===== src/rtl/sb_cfg_pkg.sv =====
// sb_cfg_pkg: shared types and helpers for the shadowed
// switch-block configuration chain.
package sb_cfg_pkg;

  typedef enum logic [1:0] {
    CFG_IDLE,
    CFG_SHIFT,
    CFG_READY,
    CFG_OVER
  } cfg_state_e;

  localparam int SEL_OFS      = 0;
  localparam int EN_OFS       = 1;
  localparam int BITS_PER_MUX = 2;

  function automatic int sb_cfg_bits(
    input int w,
    input int nshort
  );
    return 2 * BITS_PER_MUX * (w - nshort);
  endfunction

endpackage


===== src/rtl/sb_cfg_chain.sv =====
// sb_cfg_chain: serial shadow register, bit counter,
// load-state FSM and atomically committed active register.
module sb_cfg_chain
  import sb_cfg_pkg::*;
#(
  parameter int CFG_BITS = 24
) (
  input  logic                i_clk,
  input  logic                i_rst_n,
  input  logic                i_head,
  input  logic                i_shift_en,
  input  logic                i_commit,
  input  logic                i_clear,
  output logic [CFG_BITS-1:0] o_active,
  output logic                o_tail,
  output logic                o_ready,
  output logic                o_err
);

  localparam int CW = $clog2(CFG_BITS + 2);
  localparam logic [CW-1:0] CNT_FULL = CW'(CFG_BITS);
  localparam logic [CW-1:0] CNT_OVER = CW'(CFG_BITS + 1);

  logic [CFG_BITS-1:0] r_shadow;
  logic [CFG_BITS-1:0] r_active;
  logic [CW-1:0]       r_cnt;
  logic                r_err;

  cfg_state_e          w_state;
  logic [CFG_BITS-1:0] w_shadow_nxt;
  logic [CFG_BITS-1:0] w_active_nxt;
  logic [CW-1:0]       w_cnt_nxt;
  logic                w_err_nxt;

  // The counter is the state register; decode it into states.
  always_comb begin
    w_state = CFG_SHIFT;
    if (r_cnt == '0) begin
      w_state = CFG_IDLE;
    end else if (r_cnt == CNT_FULL) begin
      w_state = CFG_READY;
    end else if (r_cnt == CNT_OVER) begin
      w_state = CFG_OVER;
    end
  end

  // Next state: clear wins, then shift and commit side by side.
  always_comb begin
    w_shadow_nxt = r_shadow;
    w_active_nxt = r_active;
    w_cnt_nxt    = r_cnt;
    w_err_nxt    = r_err;
    if (i_clear) begin
      w_cnt_nxt = '0;
    end else begin
      if (i_shift_en) begin
        w_shadow_nxt = {r_shadow[CFG_BITS-2:0], i_head};
        if (w_state != CFG_OVER) begin
          w_cnt_nxt = r_cnt + CW'(1);
        end
      end
      if (i_commit) begin
        if (w_state == CFG_READY && !i_shift_en) begin
          w_active_nxt = r_shadow;
          w_cnt_nxt    = '0;
        end else begin
          w_err_nxt = 1'b1;
        end
      end
    end
  end

  // State registers with synchronous active-low reset.
  always_ff @(posedge i_clk) begin
    if (!i_rst_n) begin
      r_shadow <= '0;
      r_active <= '0;
      r_cnt    <= '0;
      r_err    <= 1'b0;
    end else begin
      r_shadow <= w_shadow_nxt;
      r_active <= w_active_nxt;
      r_cnt    <= w_cnt_nxt;
      r_err    <= w_err_nxt;
    end
  end

  assign o_active = r_active;
  assign o_tail   = r_shadow[CFG_BITS-1];
  assign o_ready  = (w_state == CFG_READY);
  assign o_err    = r_err;

endmodule


===== src/rtl/sb_cfg_shadow.sv =====
// sb_cfg_shadow: switch block joining top Y and left X
// channels; shorts are fixed, muxed tracks use active config.
module sb_cfg_shadow
  import sb_cfg_pkg::*;
#(
  parameter int W      = 9,
  parameter int NSHORT = 3
) (
  input  logic                prog_clk,
  input  logic                prog_reset_n,
  input  logic [0:W-1]        chany_top_in,
  input  logic [0:W-1]        chanx_left_in,
  input  logic [0:W-NSHORT-1] top_pin_in,
  input  logic [0:W-NSHORT-1] left_pin_in,
  output logic [0:W-1]        chany_top_out,
  output logic [0:W-1]        chanx_left_out,
  input  logic                ccff_head,
  input  logic                cfg_shift_en,
  input  logic                cfg_commit,
  input  logic                cfg_clear,
  output logic                ccff_tail,
  output logic                cfg_ready,
  output logic                cfg_err
);

  localparam int M        = W - NSHORT;
  localparam int CFG_BITS = sb_cfg_bits(W, NSHORT);

  if (NSHORT < 1 || NSHORT >= W - 1) begin : g_bad_param
    $error("sb_cfg_shadow: need 1 <= NSHORT < W-1");
  end

  logic [CFG_BITS-1:0] w_active;

  sb_cfg_chain #(
    .CFG_BITS (CFG_BITS)
  ) u_chain (
    .i_clk      (prog_clk),
    .i_rst_n    (prog_reset_n),
    .i_head     (ccff_head),
    .i_shift_en (cfg_shift_en),
    .i_commit   (cfg_commit),
    .i_clear    (cfg_clear),
    .o_active   (w_active),
    .o_tail     (ccff_tail),
    .o_ready    (cfg_ready),
    .o_err      (cfg_err)
  );

  for (genvar j = 1; j <= NSHORT; j++) begin : g_short
    assign chany_top_out[W-j]  = chanx_left_in[j];
    assign chanx_left_out[W-j] = chany_top_in[j];
  end

  for (genvar k = 0; k < M; k++) begin : g_mux
    localparam int CI = (k == 0) ? 0 : W - k;
    localparam int BT = BITS_PER_MUX * k;
    localparam int BL = BITS_PER_MUX * (M + k);

    assign chany_top_out[k] =
      !w_active[BT+EN_OFS] ? 1'b0 :
      w_active[BT+SEL_OFS] ? chanx_left_in[CI] :
      top_pin_in[k];

    assign chanx_left_out[k] =
      !w_active[BL+EN_OFS] ? 1'b0 :
      w_active[BL+SEL_OFS] ? chany_top_in[CI] :
      left_pin_in[k];
  end

endmodule


===== config.mk =====
export PLATFORM = ihp-sg13g2
export DESIGN_NAME = sb_cfg_shadow
export DESIGN_NICKNAME = d
export VERILOG_FILES = /design/src/rtl/sb_cfg_pkg.sv /design/src/rtl/sb_cfg_chain.sv /design/src/rtl/sb_cfg_shadow.sv
export SDC_FILE = /design/constraint.sdc
export NUM_CORES = 1
export LEC_CHECK = 0
export BUFFER_PORTS_ARGS = -buffer_cell sg13g2_buf_2
export CAP_MARGIN = 20
export CORE_UTILIZATION = 50
export CTS_CLUSTER_SIZE = 4
export DETAILED_ROUTE_END_ITERATION = 7
export GPL_TIMING_DRIVEN = 0
export PLACE_DENSITY = 0.77
export SYNTH_ARGS = -nofsm -noshare
export SYNTH_HDL_FRONTEND = slang
export SYNTH_SLANG_ARGS = --single-unit

===== constraint.sdc =====
create_clock -name prog_clk -period 1 [get_ports prog_clk]
set_clock_uncertainty 0.05 [all_clocks]
set_input_delay 0.05 -clock prog_clk [delete_from_list [all_inputs] [get_ports prog_clk]]
set_output_delay 0.05 -clock prog_clk [all_outputs]
set_load 0.1 [all_outputs]

==> results.md, run 1 <==
- NumNets Final: 435
- Vias per cell: 5.09
- WP data required: 1.05 ns
- Xor/xnor share of the synthesized area: 0.899%
- Hold Path Class: primary input to flip-flop
- CP cell instances: and2_2 > nand4_1 > buf_4 > buf_16 > buf_16 > buf_16 > buf_16 > o21ai_1
- Startpoint types: flip-flop
- Vias in the first global route: 2061
- Seq/Total Area, Yosys: 54.6%
- Detailed-route wire length: 8610 um
- Area leader, netlist: dfrbpq_1
- Synthesized instance count: 251
- Antenna Nets Post-Route: 0
- Count leader, synth: dfrbpq_1
- Rows: 25
- Simple-gate share of the synthesized area: 19.3%
- Drt drc: 0
- Hold_ws: 0.0206 ns
- Root buffer cell: buf_4
- Largest net degree at the start of global routing: 9
- Die Wd: 133 um
- Setup TNS Final: -1.42 ns
- Max-cap violation count: 0
- Routability cong.: 0.488
- Final-report hold violation count: 0
- Initial antenna violation count: 0
- DPL Wire Length: 6530 um
- Ranking of synthesized cells by area: dfrbpq_1 55%, mux2_1 13%, and2_1 7.1%
- H-tree levels: 3
- Layout cell share with drive strength beyond 1: 21.1%
- Dpl cells: 369
- Gr ovfl total: 0
- CP max FO: 8
- First-pass GRT wire length: 13400 um
- Clock Sinks: 54
- Most used DFF post-synth: dfrbpq_1
- Critical path class: flip-flop to flip-flop
- Crit path DAT: 1.14 ns
- Crit-path most repeated cell: buf_16
- Non-filler cells, final: 399
- Worst Hold Depth: 3
- RSZ-0062 raised after global routing: true
- Cts bufs inserted: 9
- Seq cells post-synth: 54
- WL per Instance: 21.6 um
- Clock Latency Late Sink: 0.23 ns
- Tmin final: 1.09 ns
- Commonest cells post-synth: 54 x dfrbpq_1, 38 x and2_1, 36 x mux2_1
- Measured slew at the worst slew-check pin: 0.236 ns
- CP max stage delay: 0.19 ns
- # diodes: 0
- Largest family of logic cells by synthesized area: simple AND/OR/NAND/NOR gates
- CTS clock-pin slew for the worst setup and hold paths: 0.05 ns
- Post-synthesis mux area share: 13.5%
- # fillers: 431
- Cell Area, Synth: 0.00484 sq mm
- Placeable Area: 0.00925 sq mm
- DIE AREA: 0.0178 sq mm
- Routed vias: 2030
- Max IR drop VDD: 4880 uV
- Starting Density: 52.3%
- IO Pins: 57
- Failing checks: setup timing
- Top cell type's share of synthesized area: 54.6%
- Layout area overhead: 30.9%
- All-Layer GR Usage: 6.80%
- Chip height: 133 um
- Syn Area/Cell: 19.3 sq um
- Relative slew slack: 90.6%
- CTS Buffer Depth: 2
- LEAKAGE: 0.227 uW
- Critical Path Slowest Stage Cell: dfrbpq_1
- Compound-Gate Fraction of Synth Area: 5.06%
- CP endpoint kind: flip-flop
- Tap Cells: 0
- Final setup viols: 24
- Final period util: 109%
- Synth unique cells: 21
- Pwr dens: 624 mW/mm^2
- Max-fanout violation count: 0
- Fmax: 0.915 GHz
- Slew Viols, Final: 0
- Reg2Reg Depth: 8
- Worst setup margin: -0.0929 ns
- Port Buf Inserts: 50
- YS warnings: 1
- DR iter-0 viols: 108
- CTS tree: built
- Status: complete, but fails checks
- TritonRoute pass-1 iters: 4
==> metrics by stage <==
step	util (%)	power, uW	setup WS (ns)	instance area [sq um]
3_5_place_dp	62.6	3200	-0.445	5790
3_3_place_gp	61.4	3190	-0.00231	5680
5_1_grt	68.5	4080	-0.171	6340
2_1_floorplan	-	3120	0.0982	5230
4_1_cts	67.0	3970	-0.0947	6200
6_report	68.5	3950	-0.0929	6340
==> worst max-delay path: cells and delay by family, from the launching register on <==
kind / cells / cell delay [ns]
AO/OA/AOI/OAI: 1 / 0.09
buffers and inverters: 5 / 0.39
flip-flops: 1 / 0.19
AND/OR/NAND/NOR: 2 / 0.22
==> metal layers <==
metal	wire [um]	GRT usage [%]	up-vias
Metal1	-	-	1133
Metal2	4870	18.4	858
Metal3	3450	9.74	37
Metal4	271	0.132	2
Metal5	12	0	-
==> state kept, by name, summed over array words and instances, names as in the netlist <==
register	count
u_chain.o_active	24
u_chain.r_cnt	5
u_chain.r_shadow	24
u_chain.o_err	1
==> path summary, 6_finish.rpt <==
| path | start | end | slack (ns) |
|---|---|---|---|
| min | cfg_clear | u_chain.r_cnt[1] | 0.02 |
| max reg2reg | u_chain.r_cnt[4] | u_chain.o_active[17] | -0.09 |
| max | u_chain.r_cnt[4] | u_chain.o_active[17] | -0.09 |
| min reg2reg | u_chain.o_active[7] | u_chain.o_active[7] | 0.24 |
==> where the power goes <==
part | switching (uW) | internal (uW) | total (uW)
Combinational | 148 | 102 | 249
Sequential | 3.61 | 2920 | 2920
Clock | 445 | 338 | 783
Total | 596 | 3360 | 3950
==> layout by cell type (no fill, tap or decap) <==
| cell type | n |
|---|---|
| buf_2 | 41 |
| nor2b_2 | 1 |
| buf_4 | 24 |
| buf_1 | 39 |
| or2_1 | 1 |
| nand2_1 | 26 |
| dlygate4sd3_1 | 2 |
| and2_2 | 1 |
| o21ai_1 | 24 |
| inv_1 | 2 |
| nand4_1 | 3 |
| xor2_1 | 3 |
| nor2_2 | 3 |
| nand3b_1 | 1 |
| nand2b_1 | 4 |
| nand3_1 | 26 |
| mux2_1 | 36 |
| buf_16 | 6 |
| tiehi | 54 |
| dfrbpq_2 | 4 |
| nor2b_1 | 1 |
| dfrbpq_1 | 50 |
| nor2_1 | 3 |
| buf_8 | 4 |
| a21oi_1 | 3 |
| and2_1 | 37 |
==> final cells by class <==
| type | count | area [sq um] | area share (%) |
|---|---|---|---|
| Sequential cell | 54 | 2650 | 41.9 |
| Multi-Input combinational cell | 173 | 1880 | 29.7 |
| Timing Repair Buffer | 84 | 951 | 15.0 |
| Tie cell | 54 | 392 | 6.18 |
| Buffer | 23 | 321 | 5.07 |
| Clock buffer | 9 | 131 | 2.06 |
| Clock inverter | 2 | 10.9 | 0.172 |
==> logic make-up after synthesis <==
logic type                after synthesis
AOI/OAI and AO/OA                      27
muxes                                  36
and+or+nand+nor                       107
xor gates and xnor gates                3
other                                   1
buffers and inverters                  23
DFF                                    54
==> timing repair <==
action                     4_1_cts  5_1_grt
setup buffers                    8        9
pin swaps                       22        7
hold buffers                     2        0
hold endpoints to repair         3        0
cloned                           0        0
resized for setup               25       13
setup endpoints to repair       26       36
Note: power is estimated with default switching activity, not from simulation.
==> run 2: changes to the inputs <==
Settings changed: CTS_BUF_LIST set to sg13g2_buf_8.
==> run 2 against run 1 <==
The flow still finishes with violations (setup timing); hold slack gained 0.024 ns; utilization shrank 0.98 points; cell area shrank 1.4%; die area is the same; wire length shrank 2.6%; clock-buffer cell count is the same; total power grew 9.9%; worst setup slack gained 0.080 ns; sequential share of layout area grew 0.61 points; critical path type unchanged; largest power group unchanged; highest routed layer is now Metal4.
==> results.md, run 2 (synthesis results as in run 1) <==
- Antenna Nets Post-Route: 0 (unchanged)
- Failing checks: setup timing
- Port Buf Inserts: 50 (unchanged)
- Tmin final: 1.01 ns (-0.0796 ns)
- Fmax: 0.987 GHz (+7.9%)
- Max-fanout violation count: 0 (unchanged)
- WL Metal3: 3450 um (unchanged)
- Setup crit start: u_chain.r_cnt[3]
- Metal4 routed WL: 53 um (-80%)
- Pwr dens: 695 mW/mm^2 (+11%)
- Rows: 25 (unchanged)
- WP data required: 0.99 ns (-0.06 ns)
- Metal2 Routed Length: 4870 um (about the same)
- Max IR drop VDD: 7660 uV (+57%)
- Root buffer cell: buf_8
- Commonest cells after routing, fill and taps aside: 54 x tiehi, 53 x buf_2, 50 x dfrbpq_1, 37 x and2_1, 36 x mux2_1
- CTS Buffer Depth: 2 (unchanged)
- # fillers: 437 (+1.4%)
- Reg2Reg Depth: 7 (-1)
- Measured slew at the worst slew-check pin: 0.230 ns (-0.00566 ns)
- Pre-CTS setup slack: -0.445 ns (unchanged)
- WL per Instance: 21.3 um (-1.2%)
- Area of the multi-input gates: 0.00188 sq mm (+0.19%)
- Register-to-register setup slack: -0.01 ns (+0.08 ns)
- Post-CTS Hold Fix Bufs: 0 (-2)
- RSZ-0062 raised after global routing: true
- Vias in the first global route: 2042 (-0.92%)
- Layout cell share with drive strength beyond 1: 21.6% (+0.58 points)
- Layout area overhead: 29.0%
- Starting Density: 52.3% (unchanged)
- Initial antenna violation count: 0 (unchanged)
- CP max FO: 8 (unchanged)
- Status: complete, but fails checks
- DPL Wire Length: 6530 um (unchanged)
- R2r startpoint: u_chain.r_cnt[3]
- Routed vias: 1960 (-3.4%)
- Detailed-route wire length: 8380 um (-2.6%)
- CTS tree: built
- Final setup viols: 2 (-92%)
- RR Endpoint: u_chain.o_active[18]
- Clock Sinks: 54 (unchanged)
- Routability cong.: 0.488 (unchanged)
- Non-filler cells, final: 393 (-1.5%)
- Reg area: 0.00265 sq mm (unchanged)
- Final period util: 101% (-8.0 points)
- Startpoint types: flip-flop
- Clock Latency Late Sink: 0.17 ns (-0.06 ns)
- CTS clock-pin slew for the worst setup and hold paths: 0.03 ns (-0.02 ns)
- Cts bufs inserted: 9 (unchanged)
- Chip height: 133 um (unchanged)
- Final-report hold violation count: 0 (unchanged)
- Placeable Area: 0.00925 sq mm (unchanged)
- Hold_ws: 0.0442 ns (+0.0236 ns)
- Hold Path Class: primary input to flip-flop
- Commonest non-fill, non-tap cell in the layout: tiehi
- Relative slew slack: 90.8% (+0.23 points)
- Dpl cells: 369 (unchanged)
- Largest net degree at the start of global routing: 9 (unchanged)
- TritonRoute pass-1 iters: 4 (unchanged)
- Critical path class: flip-flop to flip-flop
- Worst Hold Depth: 3 (unchanged)
- LEAKAGE: 0.230 uW (+1.5%)
- Max-cap violation count: 0 (unchanged)
- Hold path startpoint: prog_reset_n
- Min-Delay Endpoint: u_chain.r_cnt[1]
- DR iter-0 viols: 73 (-32%)
- Crit path DAT: 1.00 ns (-0.14 ns)
- Tap Cells: 0 (unchanged)
- Die Wd: 133 um (unchanged)
- CP endpoint kind: flip-flop
- Drt drc: 0 (unchanged)
- DIE AREA: 0.0178 sq mm (unchanged)
- IO Pins: 57 (unchanged)
- H-tree levels: 3 (unchanged)
- # diodes: 0 (unchanged)
- Vias per cell: 4.99 (-2.0%)
- NumNets Final: 429 (-1.4%)
- All-Layer GR Usage: 6.65% (-0.15 points)
- Slew Viols, Final: 0 (unchanged)
- First-pass GRT wire length: 13200 um (-1.4%)
- Worst setup margin: -0.0132 ns (+0.0796 ns)
- Gr ovfl total: 0 (unchanged)
run 2: cell types whose count changed in the layout (fill, tap and decap cells not counted), sizes merged:
cell	change
buf	-4
dlygate4sd3	-2
run 2: timing repair:
item	CTS	global route
setup endpoints to repair	25	24
resized for setup	20	5
setup buffers	7	8
pin swaps	21	6
run 2: per-layer routing:
metal | up-vias | part of all wire [%] | track usage, %
Metal5 | - | 0 | 0
Metal2 | 833 | 58 | 17.9
Metal3 | 10 | 41 | 9.70
Metal1 | 1117 | - | -
Metal4 | 0 | 0.63 | 0
run 2: report_power, final:
part / internal [uW] / switching (uW) / total (uW)
Sequential: 2930 / 3.79 / 2940
Clock: 668 / 498 / 1170
Combinational: 96.2 / 145 / 242
Total: 3700 / 647 / 4340
run 2: worst max-delay path by stage:
stage	to	depth (start not counted)
after floorplan	u_chain.o_active[22]	6
after global placement	u_chain.o_active[12]	6
after detailed placement	u_chain.o_active[17]	8
after CTS	u_chain.o_active[17]	8
after global routing	u_chain.o_active[17]	7
final	u_chain.o_active[18]	7
run 2: worst max-delay path, stage by stage, from the launching register on:
cell and delay, ns:
dfrbpq_2 0.18, and2_2 0.11, nand4_1 0.11, buf_4 0.11, buf_16 0.08, buf_16 0.07
buf_16 0.07, o21ai_1 0.09
run 2: stage by stage:
| step | instance area [sq um] | util [%] | power, uW | setup TNS [ns] |
|---|---|---|---|---|
| 2_1_floorplan | 5230 | - | 3120 | 0 |
| 3_3_place_gp | 5680 | 61.4 | 3190 | -0.00462 |
| 3_5_place_dp | 5790 | 62.6 | 3200 | -10.08 |
| 4_1_cts | 6210 | 67.1 | 4370 | -0.998 |
| 5_1_grt | 6250 | 67.5 | 4480 | -1.19 |
| 6_report | 6250 | 67.5 | 4340 | -0.0233 |
run 2: layout make-up:
| type | instances | share of cell area (%) |
|---|---|---|
| plain buffers | 23 | 5.05 |
| clock buffers | 9 | 3.40 |
| clock inverters | 2 | 0.174 |
| multi-input cells | 173 | 30.1 |
| flip-flops and latches | 54 | 42.5 |
| tie cells | 54 | 6.27 |
| repair buffers | 78 | 12.5 |
==> run 3: changes to the inputs <==
==> constraint.sdc (replaced) <==
create_clock -name prog_clk -period 1 [get_ports prog_clk]
set_clock_uncertainty 0.05 [all_clocks]
set_input_delay 0.1 -clock prog_clk [delete_from_list [all_inputs] [get_ports prog_clk]]
set_output_delay 0.1 -clock prog_clk [all_outputs]
set_load 0.1 [all_outputs]
==> run 3 against run 2 <==
The run still ends with setup timing unresolved; die area stayed put; non-clock buffer count is 6 higher; global-route usage is 0.063 points higher; register-to-register slack hardly changed; wire length is 2.5% higher; total power is 0.11% higher; via count is 2.5% higher; combinational power hardly changed; sequential power hardly changed; critical path depth stayed put; sequential share of layout area is 0.40 points lower; critical endpoint unchanged.
==> results.md, run 3 (synthesis results as in run 1) <==
- LEAKAGE: 0.227 uW (-1.2%)
- CP endpoint kind: flip-flop
- Hold Path Class: primary input to flip-flop
- Sw Share: 15.0% (+0.076 points)
- Crit-path most repeated cell: buf_16
- Net Sw Power: 651 uW (+0.61%)
- WP data required: 0.99 ns (about the same)
- Hold path startpoint: prog_reset_n
- CTS clock-pin slew for the worst setup and hold paths: 0.03 ns (about the same)
- Cts bufs inserted: 9 (unchanged)
- RSZ-0062 raised after global routing: true
- First-pass GRT wire length: 13400 um (+1.0%)
- DIE AREA: 0.0178 sq mm (unchanged)
- Non-filler cells, final: 399 (+1.5%)
- Placeable Area: 0.00925 sq mm (unchanged)
- Routed vias: 2009 (+2.5%)
- Die Wd: 133 um (unchanged)
- Pwr dens: 690 mW/mm^2 (-0.84%)
- Layout cell share with drive strength beyond 1: 22.1% (+0.43 points)
- Final-report hold violation count: 0 (unchanged)
- Startpoint types: flip-flop
- DR iter-0 viols: 90 (+23%)
- Detailed-route wire length: 8580 um (+2.5%)
- Starting Density: 52.3% (unchanged)
- Critical Path Slowest Stage Cell: dfrbpq_1
- Flop pwr share: 67.5% (about the same)
- Measured slew at the worst slew-check pin: 0.223 ns (-0.00728 ns)
- Failing checks: setup timing
- Gate power share: 5.6% (about the same)
- CP cell instances: and2_2 > nand4_1 > buf_4 > buf_16 > buf_16 > buf_16 > o21ai_1
- Worst setup margin: -0.00953 ns (+0.00370 ns)
- CTS Buffer Depth: 2 (unchanged)
- Slew Viols, Final: 0 (unchanged)
- Max-fanout violation count: 0 (unchanged)
- Clock group share of total power: 26.9% (about the same)
- Final setup viols: 2 (unchanged)
- NumNets Final: 435 (+1.4%)
- CTS tree: built
- Dpl cells: 369 (unchanged)
- Routability cong.: 0.488 (unchanged)
- IO Pins: 57 (unchanged)
- Total power: 4350 uW (+0.11%)
- Tap Cells: 0 (unchanged)
- DPL Wire Length: 6530 um (unchanged)
- Critical path class: flip-flop to flip-flop
- Largest net degree at the start of global routing: 9 (unchanged)
- Chip height: 133 um (unchanged)
- Layout area overhead: 30.2%
- CP max stage delay: 0.18 ns (about the same)
- CP max FO: 8 (unchanged)
- Relative slew slack: 91.1% (+0.29 points)
- WL per Instance: 21.5 um (+0.93%)
- Vias in the first global route: 2049 (+0.34%)
- Antenna Nets Post-Route: 0 (unchanged)
- Setup TNS Final: -0.0159 ns (+0.00740 ns)
- Initial antenna violation count: 0 (unchanged)
- Setup crit start: u_chain.r_cnt[4]
- Placed inst area: 0.00579 sq mm (unchanged)
- Rows: 25 (unchanged)
- Crit path DAT: 1.00 ns (about the same)
- Root buffer cell: buf_8
- Tmin final: 1.01 ns (-0.00370 ns)
- All-Layer GR Usage: 6.71% (+0.063 points)
- H-tree levels: 3 (unchanged)
- Int Pwr: 3700 uW (about the same)
- Max-cap violation count: 0 (unchanged)
- Port Buf Inserts: 50 (unchanged)
- Worst Path Buf+Inv: 4 (unchanged)
- Commonest cells after routing, fill and taps aside: 54 x buf_2, 54 x tiehi, 50 x dfrbpq_1, 38 x buf_1, 37 x and2_1
- Post-route cell area: 0.00631 sq mm (+0.96%)
- # diodes: 0 (unchanged)
- Final period util: 101% (-0.37 points)
- Status: complete, but fails checks
- Post-CTS Hold Fix Bufs: 0 (unchanged)
- TritonRoute pass-1 iters: 4 (unchanged)
- Gr ovfl total: 0 (unchanged)
- Clock Sinks: 54 (unchanged)
- Drt drc: 0 (unchanged)
- Fmax: 0.991 GHz (+0.37%)
- Clock Latency Late Sink: 0.17 ns (about the same)
- Max IR drop VDD: 8640 uV (+13%)
- Vias per cell: 5.04 (+0.96%)
- # fillers: 432 (-1.1%)
- Pre-CTS setup slack: -0.445 ns (unchanged)
- R2r startpoint: u_chain.r_cnt[4]
- Family with the most delay on the worst path: buffers and inverters
run 3: cell types whose count changed in the layout (fill, tap and decap cells not counted), sizes merged:
cell	previous run	this run
buf	110	116
run 3: cell type report:
type                       count  area, sq um  share of cell area (%)
buffer                        23          316                    5.01
clock buffer                   9          212                    3.37
clock inverter                 2         10.9                   0.173
multi-input combinational    173         1880                    29.9
sequential                    54         2650                    42.1
tie                           54          392                    6.21
timing repair buffer          84          840                    13.3
run 3: timing repair:
action / in CTS / in global routing
setup buffers: 8 / 15
pin swaps: 22 / 9
endpoints found under the setup margin: 25 / 40
cloned: 0 / 0
endpoints found under the hold margin: 0 / 0
gates resized for setup: 22 / 8
run 3: layer usage:
| metal | share of wire (%) | vias up | wire (um) | track usage [%] |
|---|---|---|---|---|
| Metal1 | - | 1129 | - | - |
| Metal2 | 58 | 860 | 5020 | 18.1 |
| Metal3 | 40 | 20 | 3460 | 9.74 |
| Metal4 | 1.2 | 0 | 103 | 0 |
| Metal5 | 0 | - | 0 | 0 |
run 3: through the flow:
step	hold slack [ns]	util [%]
5_1_grt	0.126	68.2
6_report	0.112	68.2
3_3_place_gp	0.226	61.4
4_1_cts	0.0866	67.3
3_5_place_dp	0.231	62.6
2_1_floorplan	0.167	-
run 3: final timing paths:
| check | slack [ns] | endpoint | cells after the start |
|---|---|---|---|
| worst max-delay path | -0.01 | u_chain.o_active[18] | 7 |
| worst min-delay path | 0.11 | u_chain.r_cnt[1] | 3 |
| worst max register to register | -0.01 | u_chain.o_active[18] | 7 |
| worst min register to register | 0.24 | u_chain.o_active[7] | 2 |
run 3: power by group through the flow:
stage	clock, uW	sequential [uW]	combinational, uW
2_1_floorplan	0	2970	151
3_3_place_gp	0	2960	224
3_5_place_dp	0	2960	236
4_1_cts	1190	2940	238
5_1_grt	1280	2930	264
6_report	1170	2940	244
run 3: worst register-to-register path, delay by kind of cell (launching register included):
kind / cells / stage delay [ns]
flip-flops: 1 / 0.18
AND/OR/NAND/NOR: 2 / 0.22
AO/OA/AOI/OAI: 1 / 0.09
buffers and inverters: 4 / 0.34
